## src/rtl/router_pkg.sv

```systemverilog
// Shared types and constants for the 1x3 router input-path controller.
package router_pkg;

    localparam int ADDR_W    = 2;
    localparam int NUM_PORTS = 3;
    localparam logic [ADDR_W-1:0] DROP_ADDR = 2'b11;

    typedef enum logic [2:0] {
        DECODE_ADDRESS     = 3'd0,
        LOAD_FIRST_DATA    = 3'd1,
        LOAD_DATA          = 3'd2,
        LOAD_PARITY        = 3'd3,
        FIFO_FULL_STATE    = 3'd4,
        LOAD_AFTER_FULL    = 3'd5,
        WAIT_TILL_EMPTY    = 3'd6,
        CHECK_PARITY_ERROR = 3'd7
    } fsm_state_t;

    // DROP_ADDR selects no port, so it yields 0
    function automatic logic port_sel(
        input logic [NUM_PORTS-1:0] bits,
        input logic [ADDR_W-1:0]    a
    );
        logic r;
        r = 1'b0;
        case (a)
            2'd0:    r = bits[0];
            2'd1:    r = bits[1];
            2'd2:    r = bits[2];
            default: r = 1'b0;
        endcase
        return r;
    endfunction

endpackage

```

## src/rtl/router_fsm.sv

```systemverilog
// Packet-phase controller for the router input path: header, payload,
// parity and full-stall sequencing plus load/write qualifiers.
module router_fsm
    import router_pkg::*;
(
    input  logic       clock,
    input  logic       resetn,
    input  logic       pkt_valid,
    input  logic [1:0] data_in,
    input  logic       fifo_full,
    input  logic       fifo_empty_0,
    input  logic       fifo_empty_1,
    input  logic       fifo_empty_2,
    input  logic       soft_reset_0,
    input  logic       soft_reset_1,
    input  logic       soft_reset_2,
    input  logic       parity_done,
    input  logic       low_pkt_valid,
    output logic       detect_add,
    output logic       lfd_state,
    output logic       ld_state,
    output logic       laf_state,
    output logic       full_state,
    output logic       write_enb_reg,
    output logic       rst_int_reg,
    output logic       busy
);

    fsm_state_t              state;
    fsm_state_t              next;
    logic [ADDR_W-1:0]       addr;
    logic [NUM_PORTS-1:0]    empty_bits;
    logic [NUM_PORTS-1:0]    sr_bits;
    logic                    empty_hdr;
    logic                    empty_addr;
    logic                    soft_rst;

    assign empty_bits = {fifo_empty_2, fifo_empty_1, fifo_empty_0};
    assign sr_bits    = {soft_reset_2, soft_reset_1, soft_reset_0};
    assign empty_hdr  = port_sel(empty_bits, data_in);
    assign empty_addr = port_sel(empty_bits, addr);
    assign soft_rst   = port_sel(sr_bits, addr);

    always_ff @(posedge clock) begin
        if (!resetn) begin
            state <= DECODE_ADDRESS;
            addr  <= DROP_ADDR;
        end else begin
            state <= next;
            if (state == DECODE_ADDRESS && pkt_valid)
                addr <= data_in;
        end
    end

    always_comb begin
        next = DECODE_ADDRESS;
        case (state)
            DECODE_ADDRESS: begin
                if (pkt_valid && data_in != DROP_ADDR)
                    next = empty_hdr ? LOAD_FIRST_DATA : WAIT_TILL_EMPTY;
                else
                    next = DECODE_ADDRESS;
            end
            LOAD_FIRST_DATA: next = LOAD_DATA;
            LOAD_DATA: begin
                if (fifo_full)       next = FIFO_FULL_STATE;
                else if (!pkt_valid) next = LOAD_PARITY;
                else                 next = LOAD_DATA;
            end
            FIFO_FULL_STATE:
                next = fifo_full ? FIFO_FULL_STATE : LOAD_AFTER_FULL;
            LOAD_AFTER_FULL: begin
                if (parity_done)        next = DECODE_ADDRESS;
                else if (low_pkt_valid) next = LOAD_PARITY;
                else                    next = LOAD_DATA;
            end
            LOAD_PARITY: next = CHECK_PARITY_ERROR;
            CHECK_PARITY_ERROR:
                next = fifo_full ? FIFO_FULL_STATE : DECODE_ADDRESS;
            WAIT_TILL_EMPTY:
                next = empty_addr ? LOAD_FIRST_DATA : WAIT_TILL_EMPTY;
            default: next = DECODE_ADDRESS;
        endcase
        // a timed-out port aborts whatever packet is in flight
        if (soft_rst)
            next = DECODE_ADDRESS;
    end

    always_comb begin
        detect_add    = 1'b0;
        lfd_state     = 1'b0;
        ld_state      = 1'b0;
        laf_state     = 1'b0;
        full_state    = 1'b0;
        write_enb_reg = 1'b0;
        rst_int_reg   = 1'b0;
        busy          = 1'b0;
        case (state)
            DECODE_ADDRESS: detect_add = 1'b1;
            LOAD_FIRST_DATA: begin
                lfd_state = 1'b1;
                busy      = 1'b1;
            end
            LOAD_DATA: begin
                ld_state      = 1'b1;
                write_enb_reg = 1'b1;
            end
            LOAD_PARITY: begin
                write_enb_reg = 1'b1;
                busy          = 1'b1;
            end
            FIFO_FULL_STATE: begin
                full_state = 1'b1;
                busy       = 1'b1;
            end
            LOAD_AFTER_FULL: begin
                laf_state     = 1'b1;
                write_enb_reg = 1'b1;
                busy          = 1'b1;
            end
            WAIT_TILL_EMPTY: busy = 1'b1;
            CHECK_PARITY_ERROR: begin
                rst_int_reg = 1'b1;
                busy        = 1'b1;
            end
            default: ;
        endcase
    end

endmodule
```

## config.mk

```make
export PLATFORM = ihp-sg13g2
export DESIGN_NAME = router_fsm
export DESIGN_NICKNAME = d
export VERILOG_FILES = /design/src/rtl/router_pkg.sv /design/src/rtl/router_fsm.sv
export SDC_FILE = /design/constraint.sdc
export NUM_CORES = 1
export LEC_CHECK = 0
export BUFFER_PORTS_ARGS = -buffer_cell sg13g2_buf_2
export CORE_AREA = 18 18 81 84
export CTS_CLUSTER_DIAMETER = 150
export DETAILED_ROUTE_END_ITERATION = 8
export DIE_AREA = 0 0 99 102
export GPL_TIMING_DRIVEN = 0
export PLACE_DENSITY_LB_ADDON = 0.08
export SLEW_MARGIN = 20
export SYNTH_ARGS = -nofsm -noshare
export SYNTH_HDL_FRONTEND = slang
export SYNTH_SLANG_ARGS = --single-unit
```

## constraint.sdc

```tcl
create_clock -name clock -period 1.47 [get_ports clock]
set_clock_uncertainty 0.2 [all_clocks]
set_input_delay 0.147 -clock clock [delete_from_list [all_inputs] [get_ports clock]]
set_output_delay 0.147 -clock clock [all_outputs]
set_load 0.02 [all_outputs]
```

After elaboration in Yosys (flattened, before gate mapping)

Index checks and enable logic that the tools add are counted.

Bitwise logic cells: 1
Reduce and logical (&&, ||, !) cells: 8
Mux-type cells: 21
Equal/unequal tests: 12

Operators with widths:

| cell                                          | number |
|---|---|
| case mux 3 bit (8 select lines)               | 1 |
| two-way mux 3 bit                             | 5 |
| == test 3 bit, second input constant          | 4 |
| two-way mux 1 bit                             | 11 |
| case mux 1 bit (3 select lines)               | 3 |
| == test 3 x 2 -> 1 bit, second input constant | 2 |
| OR reduction 6 bit                            | 1 |
| == test 2 x 1 -> 1 bit, second input constant | 2 |
| == test 2 bit, second input constant          | 2 |
| logical NOT 2 bit                             | 2 |
| == test 3 x 1 -> 1 bit, second input constant | 1 |
| logical NOT 3 bit                             | 1 |
| OR reduction 3 bit                            | 1 |
| logical AND 1 bit                             | 2 |
| two-way mux 2 bit                             | 1 |
| != test 2 bit, second input constant          | 1 |
| OR reduction 2 bit                            | 1 |
| inverter 1 bit                                | 1 |

Logic and storage cells: 44
Output and inout bits: 8
Flip-flop bits (word level): 5
Input port bits: 14

Depth between registers and ports, before layout

Gate-level depths: netlist of the first run.

Word-level depth: 5
Gate-level depth with buffers: 6
Gate-level depth less buffers: 5

Least setup slack after synthesis of the first run

OpenSTA, ideal clock, no wires.

Path type: reg2reg
Start: register state[1]
End: register state[1]
Data required time: 1.144 ns
Stages on the path, launching flop included: 6
Slack: 0.392 ns
Period minus slack after synthesis: 1.078 ns
Buffers on the path: 0
Data arrival time: 0.751 ns
Path through: dfrbpq_1 nor3_2 nand3_1 nor2_1 a21oi_1 a21oi_1

Longest elaborated chain between the ends: 2
Elaborated cells between the ends (all ways): 9

RTL lines:

| element                                     | RTL line         | RTL |
|---|---|---|
| from (decl)                                 | router_fsm.sv:29 | `fsm_state_t state;` |
| from (signal assigned)                      | router_fsm.sv:49 | `state <= next;` |
| == test 3 bit, or another cell as far along | router_fsm.sv:57 | `case (state)` |
| case mux 3 bit (8 select lines) *           | router_fsm.sv:57 |  |

Mark *: on every way between the ends. The rest lies on a longest branch, timed or not.
A chain may end at the register's enable or synchronous reset.

Final worst setup path of the first run

Start: register state[2]
End: output write_enb_reg

Longest elaborated chain between the ends: 3
Elaborated cells between the ends (all ways): 5

RTL lines:

| element                                                        | RTL line         | RTL |
|---|---|---|
| == test 3 bit / == test 3 x 2 -> 1 bit (equally long branches) | router_fsm.sv:98 | `case (state)` |
| OR reduction 3 bit (no source line) *                          | -                |  |
| two-way mux 1 bit *                                            | router_fsm.sv:98 |  |
| to (decl)                                                      | router_fsm.sv:24 | `output logic write_enb_reg,` |

Marks and branches as above.

==> impl_metrics.tcl, run 1 <==
set metrics [dict create \
    cp_max_stage_delay_ns 0.19 \
    drt-pass1-iter-count 4 \
    grt_setup_unrepaired "false" \
    drc 0 \
    drt_iter0_markers 28 \
    per_cell_via_count_in_the_routed_design 5.00 \
    area.growth.synth_to_final_pct 36.5 \
    cts_sinks 5 \
    cp_max_fo 8 \
    insertion_delay_ns 0.14 \
    antennaDiodeCount 0 \
    vdd_ir_drop_max_mv 3.62 \
    finalInstanceArea_mm2 0.00107 \
    class_of_the_tightest_hold_or_removal_check "in -> reg" \
    worst_r2r_path_depth 7 \
    routed_wire_length_mm 1.82 \
    power_density_mw_per_mm2 446 \
    synth_commonest_cells "nand3_1, a21oi_1, inv_1" \
    initial_antenna_violation_count 0 \
    core_area_mm2 0.00401 \
    cp_top_family "simple AND/OR/NAND/NOR gates" \
    finalCritPeriodShare_pct 92.4 \
    clk_path_buf_depth 2 \
    critical_path_cell_by_cell "buf_8, buf_1, nor2b_2, and2_1, or2_1, buf_2" \
    antenna_left 0 \
    utilization_pct 26.7 \
    die_y_um 102 \
    ys_dominant_reg_cell "dfrbpq_1" \
    finalHoldViolations 0 \
    max_slew.worst_pin.slew_ns 0.215 \
    place.detailed.instances 88 \
    post_synth_num_cell_types 24 \
    drive_above_1_share_pct 30.1 \
    timing.critical_path.arrival_ns 1.01 \
    startpoint_type "flip-flop" \
    setup_tns_ns 0 \
    final_setup_fails 0 \
    io_pins 22 \
    cell_internal_pwr_w 0.000337 \
    final_net_count 108 \
    routed_wire_length_per_instance_um 19.6 \
    crit_path_end_kind "primary output" \
    ctsHtreeMaxLevel 1 \
    syn_inst 61 \
    status "finished clean" \
    cp_slowest_cell "dfrbpq_1" \
    global_route.usage.total_pct 2.69 \
    die_area_mm2 0.0101 \
    max_slew_margin_pct 91.4 \
    post-route-min-period_ns 1.36 \
    max_freq_mhz 736 \
    grt_first_pass_wirelength_mm 2.97 \
    die-width_um 99 \
    timing.rr.start "state[2]" \
    timing.hold.worst_endpoint "addr[0]" \
    placed_cell_areas_mm2 0.00102 \
    syn-cell-area_um2 786 \
    hold_depth 3 \
    r2r_setup_slack_ns 0.22 \
    via_count 465 \
    dp_hpwl_mm 1.57 \
    floorplan.initialDensity_pct 19.6 \
    yosysMostFrequentCell "nand3_1" \
    yosys_register_bits 5 \
    nWellTaps 0 \
    cts_root_buf "buf_2" \
    netlist.top_cell.by_area "dfrbpq_1" \
    drv_fanout 0 \
    fp-row-count 17 \
    worst-path-buf-inv 3 \
    grt_ovf 0 \
    yosysWarnings 1 \
    leakage_nw 188 \
    synth.area.top_cells "dfrbpq_1, nand3_1, a21oi_1, mux2_1, nor2_1" \
    synth_area_per_cell_um2 12.9 \
    max_cap_viol_count 0 \
    seq_power_share_pct 46.0 \
    layoutNonFillerInstCount 93 \
    synth_largest_type_area_fraction_pct 31.2 \
    tritoncts "built" \
    pwr-share-clk_pct 15.3 \
    grt_pass1_vias 504 \
    gpl.final_weighted_congestion 0.484 \
    timing.hold.worst.start "data_in[0]" \
    synth.yosys.seq_area_share_pct 31.2 \
    cp.required_ns 1.12 \
    swShare_pct 29.5 \
    tritoncts.num_buffers 3 \
    grt_start_max_net_pins 9 \
    clkSlewWorstSetupHoldPaths_ns 0.04 \
    comb_power_share_pct 38.7 \
    portBuffers 21 \
    maxSlewViolCount 0 \
    reg_to_reg_critical_path_endpoint "state[2]" \
    criticalPathCategory "reg -> out" \
    switching_power_summed_over_all_nets_w 0.000141 \
    fillCellCount 284 \
]
[routing by layer]
metal	global-route usage [%]	vias up	part of all wire [%]	wire length, µm
Metal5	0	-	0	0
Metal4	0	0	0	0
Metal3	4.27	0	47	854
Metal2	6.72	192	53	968
Metal1	-	273	-	-
[cell families after synthesis]
group / synth area share (%)
compound gates: 15.5
buf+inv: 7.16
mux: 4.62
simple gates: 40.7
flops: 31.2
other cells: 0.924
[worst max path at each step]
stage / depth (start not counted) / endpoint / slack (ns) / startpoint
after global placement: 5 / state[2] / 0.32 / state[1]
after detailed placement: 7 / state[2] / 0.22 / state[2]
final: 6 / write_enb_reg / 0.11 / state[2]
after floorplan: 5 / state[1] / 0.39 / state[1]
after global routing: 6 / write_enb_reg / 0.03 / state[2]
after CTS: 6 / write_enb_reg / 0.06 / state[2]
[placed cells by master (no fill, tap or decap), drive strengths merged, types with 3 or more instances in the layout]
cell    count
buf        27
inv         7
nand3       7
a21oi       6
nor2        5
dfrbpq      5
tiehi       5
nand2       4
nor2b       4
nor3        3
[through the flow]
step                      worst slack, ns  total power [W]  hold slack, ns
after global routing               0.0292         0.000514          0.0629
after global placement              0.321         0.000404           0.116
after detailed placement            0.216         0.000407           0.116
final                               0.112         0.000479          0.0477
after CTS                          0.0627         0.000484          0.0436
after floorplan                     0.392         0.000341          0.0277
[flip-flops by register name, indices dropped and copies added (netlist names)]
name,count
addr,2
state,3
[worst reg2reg max path, delay by kind of cell, from the launching register on]
family | cells | stage delay [ns]
AOI/OAI and AO/OA | 2 | 0.14
buffers and inverters | 2 | 0.20
DFF | 1 | 0.18
and+or+nand+nor | 3 | 0.39
[power groups by stage]
stage	registers, W	clock network [W]	logic (W)
2_1_floorplan	0.000223	0	0.000119
3_3_place_gp	0.000228	0	0.000176
3_5_place_dp	0.000223	0	0.000184
4_1_cts	0.000221	0.0000766	0.000186
5_1_grt	0.000223	0.0000844	0.000206
6_report	0.000220	0.0000730	0.000185
[final cells by class]
type / instances / area, µm² / share of cell area (%)
buffer: 1 / 23.6 / 2.20
clock buffer: 3 / 27.2 / 2.54
clock inverter: 1 / 5.44 / 0.508
inverter: 6 / 32.7 / 3.05
multi-input combinational: 48 / 481 / 44.8
sequential: 5 / 245 / 22.8
tie: 5 / 36.3 / 3.38
timing repair buffer: 24 / 221 / 20.6
[repair_timing]
| action | 4_1_cts | 5_1_grt |
|---|---|---|
| resized for setup | 0 | 1 |
| setup buffers | 0 | 0 |
| hold buffers | 1 | 0 |
| setup endpoints to repair | 0 | 1 |
| endpoints found under the hold margin | 2 | 0 |
No activity file was read; power rests on OpenSTA's default activity.
==> inputs of run 2 (changes only) <==
--- a/config.mk
+++ b/config.mk
@@ -10,7 +10,7 @@
 export CTS_CLUSTER_DIAMETER = 150
 export DETAILED_ROUTE_END_ITERATION = 8
 export DIE_AREA = 0 0 99 102
-export GPL_TIMING_DRIVEN = 0
+export GPL_TIMING_DRIVEN = 1
 export PLACE_DENSITY_LB_ADDON = 0.08
 export SLEW_MARGIN = 20
 export SYNTH_ARGS = -nofsm -noshare
==> impl_metrics.tcl, run 2 (synthesized netlist as in run 1, its figures left out) <==
set metrics [dict create \
    die_y_um 102 \
    dp_hpwl_mm 1.71 \
    insertion_delay_ns 0.15 \
    setup_tns_ns 0 \
    post-route-min-period_ns 1.30 \
    antenna_left 0 \
    per_cell_via_count_in_the_routed_design 5.42 \
    metal4WireLength_um 8 \
    finalHoldViolations 0 \
    r2r_setup_slack_ns 0.31 \
    layout_commonest_cell "buf_2" \
    maxSlewViolCount 0 \
    startpoint_type "flip-flop" \
    criticalPathCategory "reg -> out" \
    area.growth.synth_to_final_pct 33.0 \
    layout_top_registers "state (3), addr (2)" \
    core_area_mm2 0.00401 \
    cts_root_buf "buf_2" \
    vdd_ir_drop_max_mv 1.95 \
    grt_first_pass_wirelength_mm 3.20 \
    class_of_the_tightest_hold_or_removal_check "in -> reg" \
    timing.critical_path.arrival_ns 0.96 \
    finalCritPeriodShare_pct 88.6 \
    grt_setup_unrepaired "false" \
    die-width_um 99 \
    gpl.final_weighted_congestion 0.472 \
    portBuffers 21 \
    die_area_mm2 0.0101 \
    drt-pass1-iter-count 2 \
    largest_register_ffs 3 \
    tritoncts.num_buffers 3 \
    max_slew_margin_pct 92.4 \
    power_density_mw_per_mm2 455 \
    cp.required_ns 1.12 \
    floorplan.initialDensity_pct 19.6 \
    cts_sinks 5 \
    wl_metal2_mm 1.08 \
    nWellTaps 0 \
    drt_iter0_markers 12 \
    global_route.usage.total_pct 2.99 \
    final_net_count 107 \
    metal3WireLength_um 891 \
    drc 0 \
    antennaDiodeCount 0 \
    initial_antenna_violation_count 0 \
    cp_max_fo 8 \
    whs_ns 0.0400 \
    commonest_non_fill_non_tap_cells_in_the_layout "buf_2, inv_1, nand3_1" \
    tritoncts "built" \
    grt_start_max_net_pins 9 \
    via_count 499 \
    max_cap_viol_count 0 \
    crit_path_end_kind "primary output" \
    clkSlewWorstSetupHoldPaths_ns 0.04 \
    io_pins 22 \
    dp_slack_ns 0.320 \
    final_setup_fails 0 \
    grt_pass1_vias 534 \
    fp-row-count 17 \
    route.top_layer_used "Metal4" \
    max_slew.worst_pin.slew_ns 0.191 \
    status "finished clean" \
    grt_ovf 0 \
    max_flop_register "state" \
    clk_path_buf_depth 2 \
    ctsHtreeMaxLevel 1 \
    routed_wire_length_per_instance_um 21.6 \
    drive_above_1_share_pct 28.3 \
    routed_wire_length_mm 1.98 \
    leakage_nw 186 \
    timing.final.ws_setup_ns 0.168 \
    drv_fanout 0 \
    max_freq_mhz 768 \
]
-- run 2: cell types whose count changed in the layout (fill, tap and decap cells not counted) --
| cell | change |
|---|---|
| nor2b_2 | -1 |
| nor2b_1 | +1 |
| buf_8 | -1 |
-- run 2: area by class of cell --
class                           instances  area (µm²)
Clock inverter                          1        5.44
Fill cell                             300        2960
Sequential cell                         5         245
Tie cell                                5        36.3
Multi-Input combinational cell         48         477
Timing Repair Buffer                   24         221
Inverter                                6        32.7
Clock buffer                            3        27.2
-- run 2: metal layers --
metal | track usage, % | vias to the layer above
Metal1 | - | 271
Metal2 | 8.13 | 226
Metal3 | 4.24 | 2
Metal4 | 0 | 0
Metal5 | 0 | -
-- run 2: worst max-delay path, stage by stage (launching register included) --
cell	delay (ns)
dfrbpq_1	0.19
buf_1	0.14
nor2b_1	0.17
and2_1	0.14
or2_1	0.07
buf_2	0.09
-- run 2: path summary, 6_finish.rpt --
path	to	start	cells after the start
max	write_enb_reg	state[1]	5
min	addr[0]	data_in[0]	3
max reg2reg	state[0]	state[1]	6
min reg2reg	addr[0]	addr[0]	2
-- run 2: repair_timing --
action,in CTS,in global routing
setup buffers,0,0
gates resized for setup,0,0
hold buffers,1,0
endpoints found under the hold margin,2,0
-- run 2: per-stage QoR --
stage	instance area (µm²)	cells	total power (W)	util, %
floorplan	815	65	0.000341	-
global placement	996	87	0.000402	24.8
detailed placement	996	87	0.000398	24.8
CTS	1050	92	0.000483	26.1
global route	1050	92	0.000510	26.1
finish	1050	92	0.000475	26.1
-- run 2: power breakdown --
part / internal [W] / total [W] / switching [W]
clock: 0.0000421 / 0.0000801 / 0.0000378
sequential: 0.000208 / 0.000223 / 0.0000155
combinational: 0.0000782 / 0.000172 / 0.0000939
==> inputs of run 3 (changes only) <==
--- a/config.mk
+++ b/config.mk
@@ -5,9 +5,10 @@
 export SDC_FILE = /design/constraint.sdc
 export NUM_CORES = 1
 export LEC_CHECK = 0
+export ABC_AREA = 1
 export BUFFER_PORTS_ARGS = -buffer_cell sg13g2_buf_2
 export CORE_AREA = 18 18 81 84
-export CTS_CLUSTER_DIAMETER = 150
+export CTS_CLUSTER_DIAMETER = 50
 export DETAILED_ROUTE_END_ITERATION = 8
 export DIE_AREA = 0 0 99 102
 export GPL_TIMING_DRIVEN = 1
==> impl_metrics.tcl, run 3 <==
set metrics [dict create \
    maxSlewViolCount 0 \
    setup_tns_ns 0 \
    cts_root_buf "buf_2" \
    status "finished clean" \
    routed_wire_length_per_instance_um 17.8 \
    area.growth.synth_to_final_pct 27.5 \
    synth_largest_type_area_fraction_pct 26.7 \
    cp.required_ns 1.12 \
    max_slew_margin_pct 92.4 \
    tritoncts.num_buffers 3 \
    ctsHtreeMaxLevel 1 \
    synth.area.top_cells "dfrbpq_1, nand2_1, nor2_1, nand3_1, inv_1" \
    class_of_the_tightest_hold_or_removal_check "in -> reg" \
    drive_above_1_share_pct 24.6 \
    antenna_left 0 \
    nWellTaps 0 \
    critical_path_cell_by_cell "buf_1, nor2_1, a21o_1, buf_2" \
    synth_area_per_cell_um2 10.4 \
    yosysWarnings 1 \
    yosysMostFrequentCell "nand2_1" \
    clkSlewWorstSetupHoldPaths_ns 0.04 \
    ys_dominant_reg_cell "dfrbpq_1" \
    drt_iter0_markers 34 \
    insertion_delay_ns 0.14 \
    floorplan.initialDensity_pct 22.9 \
    synth_comb_area_leader "simple AND/OR/NAND/NOR gates" \
    finalCritPeriodShare_pct 84.2 \
    synth_xor_xnor_area_share_pct 0 \
    vdd_ir_drop_max_mv 2.86 \
    leakage_nw 178 \
    timing.critical_path.arrival_ns 0.89 \
    layout_commonest_cell "buf_2" \
    fp-row-count 17 \
    core_area_mm2 0.00401 \
    synth-compound-area-share_pct 6.92 \
    final_net_count 133 \
    grt_setup_unrepaired "false" \
    initial_antenna_violation_count 0 \
    grt_pass1_vias 602 \
    drv_fanout 0 \
    cp_max_fo 7 \
    post_synth_mux_area_share_pct 0 \
    yosys_register_bits 5 \
    grt_ovf 0 \
    syn_inst 88 \
    post_synth_num_cell_types 19 \
    io_pins 22 \
    cp_top_family "buffers and inverters" \
    post-layout-total-power_w 0.000498 \
    place.detailed.instances 113 \
    via_count 569 \
    synth-simple-area-share_pct 53.0 \
    cp_max_stage_delay_ns 0.21 \
    largest_register_ffs 3 \
    post-route-min-period_ns 1.24 \
    synth_commonest_cells "nand2_1, nor2_1, inv_1" \
    clk_path_buf_depth 2 \
    criticalPathCategory "reg -> out" \
    grt_first_pass_wirelength_mm 3.48 \
    layoutNonFillerInstCount 118 \
    finalHoldViolations 0 \
    tritoncts "built" \
    die-width_um 99 \
    per_cell_via_count_in_the_routed_design 4.82 \
    commonest_non_fill_non_tap_cells_in_the_layout "buf_2, nand2_1, inv_1, nor2_1, nand3_1" \
    drt-pass1-iter-count 4 \
    power_density_mw_per_mm2 426 \
    cts_sinks 5 \
    layout_top_registers "state (3), addr (2)" \
    netlist.top_cell.by_area "dfrbpq_1" \
    global_route.usage.total_pct 3.17 \
    drc 0 \
    cts_resized 0 \
    die_area_mm2 0.0101 \
    die_y_um 102 \
    grt_start_max_net_pins 9 \
    max_cap_viol_count 0 \
    startpoint_type "flip-flop" \
    antennaDiodeCount 0 \
    gpl.final_weighted_congestion 0.512 \
    synth.yosys.seq_area_share_pct 26.7 \
    routed_wire_length_mm 2.10 \
    worst-path-buf-inv 2 \
    dp_hpwl_mm 1.86 \
    final_setup_fails 0 \
    cp_slowest_cell "dfrbpq_1" \
    max_flop_register "state" \
    max_slew.worst_pin.slew_ns 0.190 \
    crit_path_end_kind "primary output" \
    portBuffers 21 \
    syn-cell-area_um2 918 \
    max_freq_mhz 808 \
]
-- run 3: cell count changes after synthesis, sizes merged, moves of 3 or more --
cell,previous run,this run
nand3,7,11
nor2,5,17
nor2b,4,7
a21oi,6,1
nand2,4,19
inv,6,16
-- run 3: where the power goes --
group          internal (W)  switching [W]
logic             0.0000785       0.000113
registers          0.000211      0.0000201
clock network     0.0000420      0.0000338
total              0.000331       0.000167
-- run 3: stage by stage --
| step | hold slack (ns) | utilization (%) | instance area, µm² | setup WS, ns |
|---|---|---|---|---|
| after floorplan | 0.0317 | - | 947 | 0.407 |
| after global placement | 0.144 | 28.0 | 1120 | 0.293 |
| after detailed placement | 0.144 | 28.0 | 1120 | 0.315 |
| after CTS | 0.0363 | 29.2 | 1170 | 0.203 |
| after global routing | 0.0423 | 29.2 | 1170 | 0.164 |
| final | 0.0338 | 29.2 | 1170 | 0.232 |
-- run 3: cell type report --
| class | instances | area, µm² |
|---|---|---|
| Clock buffer | 3 | 27.2 |
| Inverter | 16 | 92.5 |
| Multi-Input combinational cell | 65 | 550 |
| Timing Repair Buffer | 23 | 214 |
| Tie cell | 5 | 36.3 |
| Clock inverter | 1 | 5.44 |
| Fill cell | 297 | 2840 |
| Sequential cell | 5 | 245 |
-- run 3: metal layers --
layer | wire length, µm | vias up | GRT usage, %
Metal2 | 1070 | 236 | 7.76
Metal5 | 0 | - | 0
Metal4 | 7 | 0 | 0
Metal1 | - | 331 | -
Metal3 | 1020 | 2 | 5.17
-- run 3: repair_timing --
item                      CTS  global route
hold endpoints to repair    2             0
setup buffers               0             0
hold buffers                1             0
-- run 3: final timing paths --
check,startpoint,to,slack [ns],cells past startpoint
max,state[1],write_enb_reg,0.23,4
min,data_in[1],addr[1],0.03,3
max reg2reg,state[1],state[1],0.33,6
min reg2reg,addr[1],addr[1],0.20,2
-- run 3: kinds of logic (layout without fill, tap and decap cells) --
group,Yosys count,in the layout
AO/OA/AOI/OAI,6,6
buffers and inverters,17,43
flip-flops,5,5
other,1,5
AND/OR/NAND/NOR,59,59
-- run 3: tightest hold or removal path: cells and delay by family --
kind	cells	cell delay (ns)
and+or+nand+nor	2	0.09
buffers and inverters	1	0.07
